==> src/rtl/match_streak_detector.sv <==
// Counts consecutive X==Y matches on sampled TICKs; after STREAK_LEN matches, holds Z high for HOLD_CYCLES clocks.
// Optional build macro MSD_GRACE_EN forgives one mismatch per streak.
module match_streak_detector #(
  parameter int unsigned STREAK_LEN  = 8,
  parameter int unsigned WIDTH       = 1,
  parameter int unsigned HOLD_CYCLES = 100,
  localparam int unsigned SW         = $clog2(STREAK_LEN + 1)
) (
  input  logic             CLK,
  input  logic             RST,
  input  logic             TICK,
  input  logic [WIDTH-1:0] X,
  input  logic [WIDTH-1:0] Y,
  output logic             Z,
  output logic [SW-1:0]    STREAK,
  output logic [7:0]       WINS,
  output logic             GRACE_USED
);

  localparam int unsigned HW = $clog2(HOLD_CYCLES + 1);

  typedef enum logic [1:0] {
    IDLE = 2'd0,
    RUN  = 2'd1,
    WIN  = 2'd2
  } state_t;

  state_t        state, state_n;
  logic [SW-1:0] streak_n;
  logic [HW-1:0] hold, hold_n;
  logic [7:0]    wins_n;
  logic          z_n;
  logic          grace_n;
  logic          match;

  assign match = (X == Y);

  // State and all outputs are registered here.
  always_ff @(posedge CLK) begin
    if (RST) begin
      state      <= IDLE;
      Z          <= 1'b0;
      STREAK     <= '0;
      WINS       <= '0;
      GRACE_USED <= 1'b0;
      hold       <= '0;
    end else begin
      state      <= state_n;
      Z          <= z_n;
      STREAK     <= streak_n;
      WINS       <= wins_n;
      GRACE_USED <= grace_n;
      hold       <= hold_n;
    end
  end

  // Next-state and next-output logic.
  always_comb begin
    state_n  = state;
    z_n      = Z;
    streak_n = STREAK;
    wins_n   = WINS;
    grace_n  = GRACE_USED;
    hold_n   = hold;
    case (state)
      IDLE, RUN: begin
        if (TICK) begin
          if (match) begin
            if (STREAK == SW'(STREAK_LEN - 1)) begin
              state_n  = WIN;
              streak_n = SW'(STREAK_LEN);
              z_n      = 1'b1;
              hold_n   = HW'(HOLD_CYCLES - 1);
              if (WINS != 8'hFF) begin
                wins_n = WINS + 8'd1;
              end
            end else begin
              state_n  = RUN;
              streak_n = STREAK + SW'(1);
            end
          end else begin
`ifdef MSD_GRACE_EN
            // A zero streak has nothing to forgive, so the grace is kept.
            if (STREAK != '0) begin
              if (!GRACE_USED) begin
                grace_n = 1'b1;
              end else begin
                state_n  = IDLE;
                streak_n = '0;
                grace_n  = 1'b0;
              end
            end
`else
            state_n  = IDLE;
            streak_n = '0;
`endif
          end
        end
      end
      WIN: begin
        // hold counts the Z-high cycles still to come after this one.
        if (hold == '0) begin
          state_n  = IDLE;
          z_n      = 1'b0;
          streak_n = '0;
          grace_n  = 1'b0;
        end else begin
          hold_n = hold - HW'(1);
        end
      end
      default: begin
        state_n  = IDLE;
        z_n      = 1'b0;
        streak_n = '0;
        grace_n  = 1'b0;
        hold_n   = '0;
      end
    endcase
  end

endmodule

==> config.mk <==
export PLATFORM = ihp-sg13g2
export DESIGN_NAME = match_streak_detector
export DESIGN_NICKNAME = d
export VERILOG_FILES = /design/src/rtl/match_streak_detector.sv
export SDC_FILE = /design/constraint.sdc
export NUM_CORES = 1
export LEC_CHECK = 0
export ABC_CLOCK_PERIOD_IN_PS = 1100
export BUFFER_PORTS_ARGS = -buffer_cell sg13g2_buf_4
export CAP_MARGIN = 20
export CORE_MARGIN = 20
export CORE_UTILIZATION = 50
export CTS_CLUSTER_SIZE = 5
export DETAILED_ROUTE_END_ITERATION = 8
export GPL_ROUTABILITY_DRIVEN = 0
export PLACE_DENSITY = 0.72
export SLEW_MARGIN = 10
export SYNTH_ARGS = -nofsm -noshare
export SYNTH_HDL_FRONTEND = slang
export SYNTH_SLANG_ARGS = --single-unit
export TNS_END_PERCENT = 50
==> constraint.sdc <==
create_clock -name CLK -period 1.1 [get_ports CLK]
set_input_delay 0.055 -clock CLK [delete_from_list [all_inputs] [get_ports CLK]]
set_output_delay 0.055 -clock CLK [all_outputs]
set_load 0.02 [all_outputs]
## Word level (Yosys, flattened, before mapping)

Cells that the tools add are included.

- Bits in registers: 23
- Bits of input ports: 5
- Logic and storage cells: 49

- $add $sub $neg: 3
- Eq/ne operators: 10
- Mux-type cells: 21
- Bitwise logic cells: 1
- Reductions and logical operators: 8

Operators with widths:

| kind | count |
|---|---|
| $mux 7 | 4 |
| $mux 4 | 4 |
| $pmux 7 s2 | 1 |
| $ne 2x2->1 const B | 5 |
| $add 8x1->8 const B | 1 |
| $mux 2 | 4 |
| $ne 8x8->1 const B | 1 |
| $pmux 4 s2 | 1 |
| $reduce_and 4->1 | 2 |
| $logic_not 7->1 | 1 |
| $sub 7x1->7 const B | 1 |
| $reduce_and 5->1 | 1 |
| $add 4x1->4 const B | 1 |
| $eq 4x3->1 const B | 1 |
| $mux 1 | 4 |
| $pmux 1 s2 | 2 |
| $pmux 2 s2 | 1 |
| $reduce_and 2->1 | 2 |
| $eq 2x1->1 const B | 1 |
| $eq 2x2->1 const B | 1 |
| $logic_not 2->1 | 1 |
| $reduce_or 2->1 | 1 |
| $eq 1x1->1 | 1 |
| $not 1->1 | 1 |

## Depth between registers and ports, before layout

Gate-level depths: netlist of run 1.

- Depth after elaboration: 5
- Gate-level depth with buffers: 5
- Mapped depth without buffers: 4

## Least setup slack after synthesis of run 1

OpenSTA, ideal clock, no wires.

- Path type: register to register
- Start: register STREAK[0]
- End: register WINS[5]
- Library setup time: 0.122 ns
- Data arrival time: 1.053 ns
- Data required time: 0.978 ns
- Path slack: -0.075 ns
- Cell stages (with the launch flop): 5
- Buffers on the path: 0
- Cells stage by stage: dfrbpq_1 nand2_1 or4_2 nor4_2 mux2_1

- Longest elaborated chain between the ends: 2

Ends and longest elaborated chain:

| element | line | text |
|---|---|---|
| start: declaration | 15 | `output logic [SW-1:0] STREAK,` |
| start signal: assignment | 50 | `STREAK <= streak_n;` |
| $eq 4x3->1 | 69 | `if (STREAK == SW'(STREAK_LEN - 1)) begin` |
| $reduce_and 5->1 (no line) | - |  |
| end signal: assignment | 51 | `WINS <= wins_n;` |
| end: declaration | 16 | `output logic [7:0] WINS,` |

Every way passes these cells.
A chain may end at the register's enable or synchronous reset.

## Worst setup path after layout of run 1

- Start: register hold[3]
- End: register STREAK[3]

- Longest elaborated chain between the ends: 3

Ends and longest elaborated chain:

| element | line | text |
|---|---|---|
| start: declaration | 30 | `logic [HW-1:0] hold, hold_n;` |
| start signal: assignment | 53 | `hold <= hold_n;` |
| $logic_not 7->1 | 102 | `if (hold == '0) begin` |
| $ne 2x2->1 (no line) | - |  |
| $reduce_and 2->1 (no line) | - |  |

Every way passes these cells.

==> results of run 1 <==
[registers in the layout, summed over array words and instances (netlist names)]
signal and cells:
state 2, WINS 8, Z 1, STREAK 4, hold 7
[power by group]
group	switching, W	internal (W)	total, W
logic	0.0000632	0.0000407	0.000104
registers	0.00000616	0.00109	0.00109
clock network	0.000168	0.0000964	0.000264
[worst min-delay path, stage by stage]
cell,delay [ns]
buf_4,0.08
a21oi_1,0.07
nor2_1,0.03
[layer usage]
layer   global-route usage (%)  wire [um]  up-vias
Metal1                       -          -      719
Metal2                    14.8       2610      600
Metal3                    8.21       1850       37
Metal4                       0        165        0
Metal5                       0          0        -
[timing repair]
item / CTS / global route
setup buffers: 0 / 9
endpoints found under the setup margin: 0 / 9
gates resized for setup: 0 / 8
[cell families (layout without fill, tap and decap cells)]
family | Yosys count | in the layout
DFF | 22 | 22
buffers and inverters | 20 | 77
xor gates and xnor gates | 1 | 1
and+or+nand+nor | 77 | 77
other | 2 | 23
muxes | 3 | 3
AOI/OAI and AO/OA | 33 | 33
[final cells by class]
class,count,area [um2]
clock inverter,2,10.9
multi-input combinational,114,1230
clock buffer,5,45.4
fill,211,1270
tie,23,167
sequential,22,1080
inverter,15,81.6
timing repair buffer,55,530
[final timing paths]
path,end,start,slack (ns)
worst max-delay path,STREAK[3]$_SDFFE_PP0P_,hold[3]$_SDFFE_PP0P_,0.02
worst min-delay path,state[0]$_SDFFE_PP0P_,TICK,0.06
worst max register to register,STREAK[3]$_SDFFE_PP0P_,hold[3]$_SDFFE_PP0P_,0.02
worst min register to register,Z$_SDFFE_PP0P_,Z$_SDFFE_PP0P_,0.34
[layout by cell type, fill, tap and decap left out, types with 8 or more instances in the layout]
cell type / n
buf_4: 17
buf_1: 34
tiehi: 22
a21oi_1: 13
nor2_1: 11
nor4_1: 8
o21ai_1: 10
buf_2: 9
inv_1: 17
dfrbpq_1: 20
[stage by stage]
step	hold slack [ns]	setup WS [ns]
floorplan	0.171	0.000996
global placement	0.265	0.0598
detailed placement	0.271	0.0476
CTS	0.0535	0.0193
global route	0.0493	-0.0847
finish	0.0644	0.0182
==> summary.txt, run 1 <==
Status
  – Status: completed

Yosys
  – Simple logic cell fraction of the synthesized area: about a third
  – Compound-Gate Fraction of Synth Area: between 10% and 20%
  – Yosys cell types: 29
  – Post-synth top area share: between 40% and 50%
  – XOR/XNOR share of the synthesized area: less than 1%
  – Post-synthesis mux area share: about 2.3%
  – Synth area leader: dfrbpq_1
  – Top_reg_cell synth: dfrbpq_1
  – Synthesized instance count: between 150 and 200
  – Most common cell in the netlist: dfrbpq_1
  – Synth cell count leaders: dfrbpq_1 (22), a21oi_1 (16), inv_1 (15), nor2_1 (11), o21ai_1 (10)
  – Register area share after synthesis: between 40% and 50%
  – Post-Syn Area: 2400 um2
  – Synthesized area per cell: ~15 um2
  – Synthesized flop and latch total: 22
  – Synth warn: 1
  – Largest cells by area after synthesis: dfrbpq_1 (45%), a21oi_1 (6.1%), nor4_1 (4.1%)
  – Largest family of logic cells by synthesized area: simple AND/OR/NAND/NOR gates

Global route
  – Vias in the first global route: 1323
  – Largest net degree at the start of global routing: 9
  – Initial antenna violation count: 0
  – GRT Total Usage: between 5 and 6%
  – Grt ovf: 0
  – First-pass GRT wire length: between 7000 and 8000 um

Setup path
  – CP max-delay cell: nor4_1
  – Crit. End Element: flop
  – CP max stage delay: roughly 0.31 ns
  – CP Max Fanout: 5
  – CP Cell Sequence: nor4_1 > a21oi_2 > a21oi_1 > a221oi_1
  – Family with the most delay on the worst path: compound AO/OA/AOI/OAI gates
  – Crit start category: flop
  – FF-to-FF path depth: 4
  – Worst EP arrival: about 1.2 ns
  – CP Class: reg2reg
  – Critical path depth: 4
  – Worst EP required: 1.17 ns
  – Crit path buf inv count: 0

Routing
  – DRT antenna net count: 0
  – Vias per cell: ~5.7
  – Via count: around 1400
  – WL per Instance: 19.6 um
  – Pre-antenna DRT Iters: 4
  – DRT iter0 DRCs: 86
  – DRC Markers: 0
  – Routed wire length: about 4600 um

Layout
  – Final Instance Area: between 3000 and 4000 um2
  – Nets: approximately 240
  – Diodes inserted: 0
  – Final core utilization: slightly above 70%
  – Final std cells w/o fill: between 200 and 250
  – Share of cells above drive strength 1: 17.4%
  – Area Growth Syn to Fin: 31.1%

Clock tree
  – CTS Root Cell: buf_2
  – Clk sinks: 22
  – Longest Clk Path Bufs: 2
  – H-tree levels: 2
  – Post-cts hold buffer count: 0
  – Total CTS buffers: 5
  – CTS tree: done
  – Worst-Skew Late Latency: about 0.2 ns
  – Worst-path clk slew: approximately 0.07 ns

STA
  – Final slew viol count: 0
  – Worst slew pin tran: between 0.3 and 0.4 ns
  – Final Hold Vio Count: 0
  – Relative slew slack: between 80% and 90%
  – Setup repair after global routing missed its margin: yes
  – Final period util: a little over nine tenths
  – Fmax: approximately 900 MHz
  – Min Tclk post-route: about 1.1 ns
  – Setup TNS Final: 0 ns
  – Max-fanout violation count: 0
  – Setup skew after layout: just over 0.008 ns
  – Final setup violation count: 0

Power and ir drop
  – Pwr dens: approximately 470 nW/um2
  – Worst ir drop on vdd: 2990 uV
  – Pwr Total: roughly 0.0015 W
  – Static leakage: around 95 nW

Floorplan
  – Die area: 11900 um2
  – Row cnt: 17
  – Core area: ~4400 um2
  – Top-Level Pins: 19
  – Die Ht: around 110 um
  – Die width: ~110 um
  – Tapcells: 0
  – Initial Util: between 50 and 60%

Run
  – Max-cap violations: 0

Placement
  – Placed cell count: 220
  – HPWL after detailed placement: ~3600 um
  – Port Buffers: 17
  – Placement Cell Area: 2980 um2

Min path
  – Worst hold stages: 3
  – HP Class: in2reg
No activity file was read; power rests on OpenSTA's default activity.
==> run 2, diff against run 1 <==
Settings changed: MAX_ROUTING_LAYER from default to Metal4, SKIP_CTS_REPAIR_TIMING from default to 1.
==> run 2 against run 1 <==
Net effect: core utilization stayed put; worst setup slack improved by 0.016 ns; design area unchanged; critical path type unchanged; via count shrank 0.52%; largest power group unchanged; first-iteration DRC count up 35%.
==> summary.txt, run 2 (synthesis results as in run 1) <==
Clock tree
  – Worst-path clk slew: approximately 0.070 ns
  – CTS tree: done
  – H-tree levels: 2
  – Total CTS buffers: 5
  – Longest Clk Path Bufs: 2
  – Clk sinks: 22
  – CTS Root Cell: buf_2
  – Worst-Skew Late Latency: about 0.20 ns

Global route
  – Grt ovf: 0
  – Initial antenna violation count: 0
  – Largest net degree at the start of global routing: 9
  – Vias in the first global route: approximately 1300
  – First-pass GRT wire length: roughly 7600 um
  – GRT Total Usage: under 10%

Power and ir drop
  – Worst ir drop on vdd: approximately 3000 uV
  – Switching Fraction: approximately 16%
  – Pwr dens: between 400 and 500 nW/um2
  – Pwr Total: ~0.0015 W
  – Clock share of power: a little under a fifth
  – Static leakage: 94.5 nW
  – Pint: approximately 0.0012 W
  – Sw power: about 0.00024 W
  – Comb pwr share: between 7 and 8%
  – Flop pwr share: 74.8%

STA
  – Worst slew pin tran: between 0.2 and 0.3 ns
  – Min Tclk post-route: between 1 and 1.5 ns
  – Final slew viol count: 0
  – Setup repair after global routing missed its margin: yes
  – Final setup violation count: 0
  – Final Hold Vio Count: 0
  – Fmax: 939 MHz
  – Max-fanout violation count: 0
  – Setup skew after layout: approximately 0.0090 ns
  – Relative slew slack: between 80 and 90%
  – Final period util: between 90% and 100%

Routing
  – DRT antenna net count: 0
  – Vias per cell: around 5.7
  – DRT iter0 DRCs: around 120
  – Via count: approximately 1300
  – WL per Instance: 19.6 um
  – DRC Markers: 0
  – Routed wire length: between 4000 and 5000 um
  – Pre-antenna DRT Iters: 4

Layout
  – Layout fillers: about 210
  – Share of cells above drive strength 1: between 15 and 20%
  – Top flop regs: WINS (8), hold (7), STREAK (4)
  – Nets: ~240
  – Largest Register: WINS
  – Diodes inserted: 0
  – Most frequent cells in the layout: buf_1 (34), tiehi (22), dfrbpq_1 (20)
  – Area Growth Syn to Fin: 31.1%
  – Final Instance Area: roughly 3100 um2
  – Largest register FFs: 8
  – Most common cell after layout, fill and taps aside: buf_1

Setup path
  – Crit. End Element: flop
  – Worst EP required: roughly 1.2 ns
  – CP Cell Sequence: nor4_2 > buf_1 > nand3_1 > a21o_1 > a221oi_1
  – Reg2reg setup slack: roughly 0.035 ns
  – CP max stage delay: about 0.25 ns
  – Worst EP arrival: 1.13 ns
  – Crit start category: flop
  – CP Class: reg2reg
  – CP Max Fanout: 5
  – CP max-delay cell: dfrbpq_1

Run
  – Max-cap violations: 0

Floorplan
  – Tapcells: 0
  – Initial Util: a little over half
  – Top-Level Pins: 19
  – Die width: roughly 110 um
  – Die area: approximately 12000 um2
  – Row cnt: 17
  – Core area: roughly 4400 um2
  – Die Ht: ~110 um

Placement
  – Placement Cell Area: ~3000 um2
  – HPWL after detailed placement: ~3600 um
  – Port Buffers: 17

Min path
  – HP Class: in2reg

Status
  – Status: completed
run 2: cell counts in the layout (fill, tap and decap cells not counted):
Identical to the previous run, type by type.
run 2: critical path: cells and delay by family, from the launching register on:
family | cells | cell delay, ns
AND/OR/NAND/NOR | 2 | 0.31
flip-flops | 1 | 0.25
buffers and inverters | 1 | 0.13
AO/OA/AOI/OAI | 2 | 0.25
run 2: path summary, 6_finish.rpt:
| path | start | to | cells after the start |
|---|---|---|---|
| hold reg to reg | Z$_SDFFE_PP0P_ | Z$_SDFFE_PP0P_ | 2 |
| setup / recovery | hold[3]$_SDFFE_PP0P_ | hold[5]$_SDFFE_PP0P_ | 5 |
| hold / removal | TICK | state[0]$_SDFFE_PP0P_ | 3 |
| setup reg to reg | hold[3]$_SDFFE_PP0P_ | hold[5]$_SDFFE_PP0P_ | 5 |
run 2: power by group through the flow:
stage	sequential (W)	clock [W]	combinational [W]
after CTS	0.00109	0.000275	0.000101
after detailed placement	0.00111	0	0.000100
after global placement	0.00111	0	0.0000982
final	0.00109	0.000265	0.000103
after global routing	0.00109	0.000304	0.000116
after floorplan	0.00112	0	0.0000517
run 2: area by class of cell:
class,instances,area [um2],area share [%]
inverters,15,81.6,2.60
clock buffers,5,45.4,1.44
tie cells,23,167,5.31
flip-flops and latches,22,1080,34.4
multi-input cells,114,1230,39.0
repair buffers,55,530,16.9
clock inverters,2,10.9,0.346
run 2: per-stage QoR:
step / setup TNS (ns) / utilization [%] / worst slack (ns) / std cells / hold WS (ns)
after floorplan: 0 / - / 0.000996 / 179 / 0.171
after global routing: -0.400 / 71.2 / -0.0847 / 236 / 0.0493
after CTS: 0 / 68.8 / 0.0193 / 227 / 0.0535
final: 0 / 71.2 / 0.0346 / 236 / 0.0660
after global placement: 0 / 67.5 / 0.0598 / 220 / 0.265
after detailed placement: 0 / 67.5 / 0.0476 / 220 / 0.271
run 2: metal layers:
metal | share of wire (%) | track usage, % | vias to the layer above | wire length [um]
Metal4 | 4.2 | 0 | 0 | 194
Metal2 | 55 | 14.9 | 594 | 2550
Metal1 | - | - | 718 | -
Metal3 | 41 | 8.21 | 37 | 1880
Metal5 | 0 | - | - | 0
==> run 3, diff against run 2 <==
Settings changed: CTS_BUF_LIST from default to sg13g2_buf_4 sg13g2_buf_8.
==> run 3 against run 2 <==
Net effect: design area is 0.35% lower; sequential cell count is the same; wire length fell by 1.8%; non-clock buffer count decreased by 4.
==> summary.txt, run 3 (synthesis results as in run 1) <==
Setup path
  – Launch point of the worst path: state[1]$_SDFFE_PP0P_
  – CP max-delay cell: or4_2
  – CP Cell Sequence: nand2b_1 > or4_2 > nor4_2 > mux2_1
  – Worst EP arrival: approximately 1.1 ns
  – Crit. End Element: flop
  – Family with the most delay on the worst path: simple AND/OR/NAND/NOR gates
  – CP Class: reg2reg
  – Worst EP required: approximately 1.2 ns
  – Crit start category: flop
  – Crit path buf inv count: 0
  – CP Max Fanout: 5
  – Worst r2r src: state[1]$_SDFFE_PP0P_
  – CP max stage delay: 0.29 ns

Clock tree
  – CTS tree: done
  – Total CTS buffers: 5
  – CTS Root Cell: buf_4
  – Clk sinks: 22
  – Longest Clk Path Bufs: 2
  – Worst-Skew Late Latency: 0.19 ns
  – H-tree levels: 2
  – Worst-path clk slew: roughly 0.040 ns

Floorplan
  – Initial Util: between 50% and 60%
  – Die Ht: roughly 110 um
  – Die area: 11900 um2
  – Die width: approximately 110 um
  – Row cnt: 17
  – Core area: between 4000 and 5000 um2
  – Top-Level Pins: 19
  – Tapcells: 0

STA
  – Worst slew pin tran: about 0.24 ns
  – Max-fanout violation count: 0
  – Hold_ws: slightly below 0.07 ns
  – Setup skew after layout: 0.00558 ns
  – Final Hold Vio Count: 0
  – Fmax: around 940 MHz
  – Final slew viol count: 0
  – Setup repair after global routing missed its margin: yes
  – Min Tclk post-route: ~1.1 ns
  – Final period util: 97.0%
  – Setup TNS Final: 0 ns
  – Relative slew slack: 90.2%
  – Final setup violation count: 0

Min path
  – Worst Hold Launch: TICK
  – HP Class: in2reg

Power and ir drop
  – Clock share of power: 22.5%
  – Pwr dens: approximately 500 nW/um2
  – Comb pwr share: between 6 and 7%
  – Switching Fraction: between 15 and 20%
  – Worst ir drop on vdd: about 3700 uV
  – Pint: roughly 0.0013 W
  – Sw power: 0.000246 W
  – Flop pwr share: a little over two thirds
  – Static leakage: approximately 94 nW

Global route
  – Initial antenna violation count: 0
  – GRT Total Usage: ~7.7%
  – Vias in the first global route: around 1300
  – Largest net degree at the start of global routing: 9
  – Grt ovf: 0
  – First-pass GRT wire length: ~7600 um

Layout
  – Most common cell after layout, fill and taps aside: buf_1
  – Nets: about 240
  – Area of the multi-input gates: 1220 um2
  – Largest Register: WINS
  – Diodes inserted: 0
  – Largest register FFs: 8
  – Layout fillers: 215
  – Share of cells above drive strength 1: roughly 17%
  – Most frequent cells in the layout: buf_1 (30), tiehi (22), buf_4 (22)
  – Top flop regs: WINS (8), hold (7), STREAK (4)
  – Storage element area: 1080 um2
  – Area Growth Syn to Fin: 30.7%

Status
  – Status: completed

Placement
  – HPWL after detailed placement: 3620 um
  – Port Buffers: 17

Routing
  – Via count: 1337
  – DRC Markers: 0
  – DRT iter0 DRCs: 86
  – WL per Instance: slightly below 20 um
  – Pre-antenna DRT Iters: 4
  – Routed wire length: 4540 um
  – DRT antenna net count: 0
  – Vias per cell: between 5 and 6

Run
  – Max-cap violations: 0
[run 3: through the flow]
step | power [W] | util [%] | instance area [um2] | worst slack (ns) | cells
finish | 0.00155 | 71.0 | 3130 | 0.0329 | 232
detailed placement | 0.00121 | 67.5 | 2980 | 0.0476 | 220
global placement | 0.00121 | 67.5 | 2980 | 0.0598 | 220
CTS | 0.00156 | 69.4 | 3060 | 0.0298 | 227
global route | 0.00160 | 71.0 | 3130 | -0.0501 | 232
floorplan | 0.00117 | - | 2560 | 0.000996 | 179
[run 3: power by group through the flow]
| stage | Sequential (W) | Combinational [W] | Clock, W |
|---|---|---|---|
| final | 0.00110 | 0.000104 | 0.000350 |
| after global routing | 0.00110 | 0.000116 | 0.000388 |
| after CTS | 0.00110 | 0.000101 | 0.000361 |
| after detailed placement | 0.00111 | 0.000100 | 0 |
| after global placement | 0.00111 | 0.0000982 | 0 |
| after floorplan | 0.00112 | 0.0000517 | 0 |
[run 3: worst register-to-register path: stages (launching register included)]
cell	delay [ns]
dfrbpq_1	0.18
nand2b_1	0.11
or4_2	0.29
nor4_2	0.18
mux2_1	0.19
[run 3: final timing paths]
check / end / depth (start not counted) / slack [ns]
hold reg to reg: Z$_SDFFE_PP0P_ / 2 / 0.33
setup reg to reg: WINS[5]$_SDFFE_PP0P_ / 4 / 0.03
setup / recovery: WINS[5]$_SDFFE_PP0P_ / 4 / 0.03
hold / removal: state[0]$_SDFFE_PP0P_ / 3 / 0.07
[run 3: final cells by class]
cell class / count / share of cell area [%]
multi-input combinational: 114 / 38.9
clock buffer: 5 / 2.32
timing repair buffer: 51 / 16.0
sequential: 22 / 34.5
clock inverter: 2 / 0.348
inverter: 15 / 2.61
tie: 23 / 5.33
[run 3: metal layers]
| metal | vias to the layer above | share of wire (%) | track usage (%) | wire (um) |
|---|---|---|---|---|
| Metal5 | - | 0 | - | 0 |
| Metal4 | 0 | 3.3 | 0 | 149 |
| Metal3 | 34 | 41 | 8.39 | 1880 |
| Metal2 | 592 | 55 | 14.6 | 2520 |
| Metal1 | 711 | - | - | - |
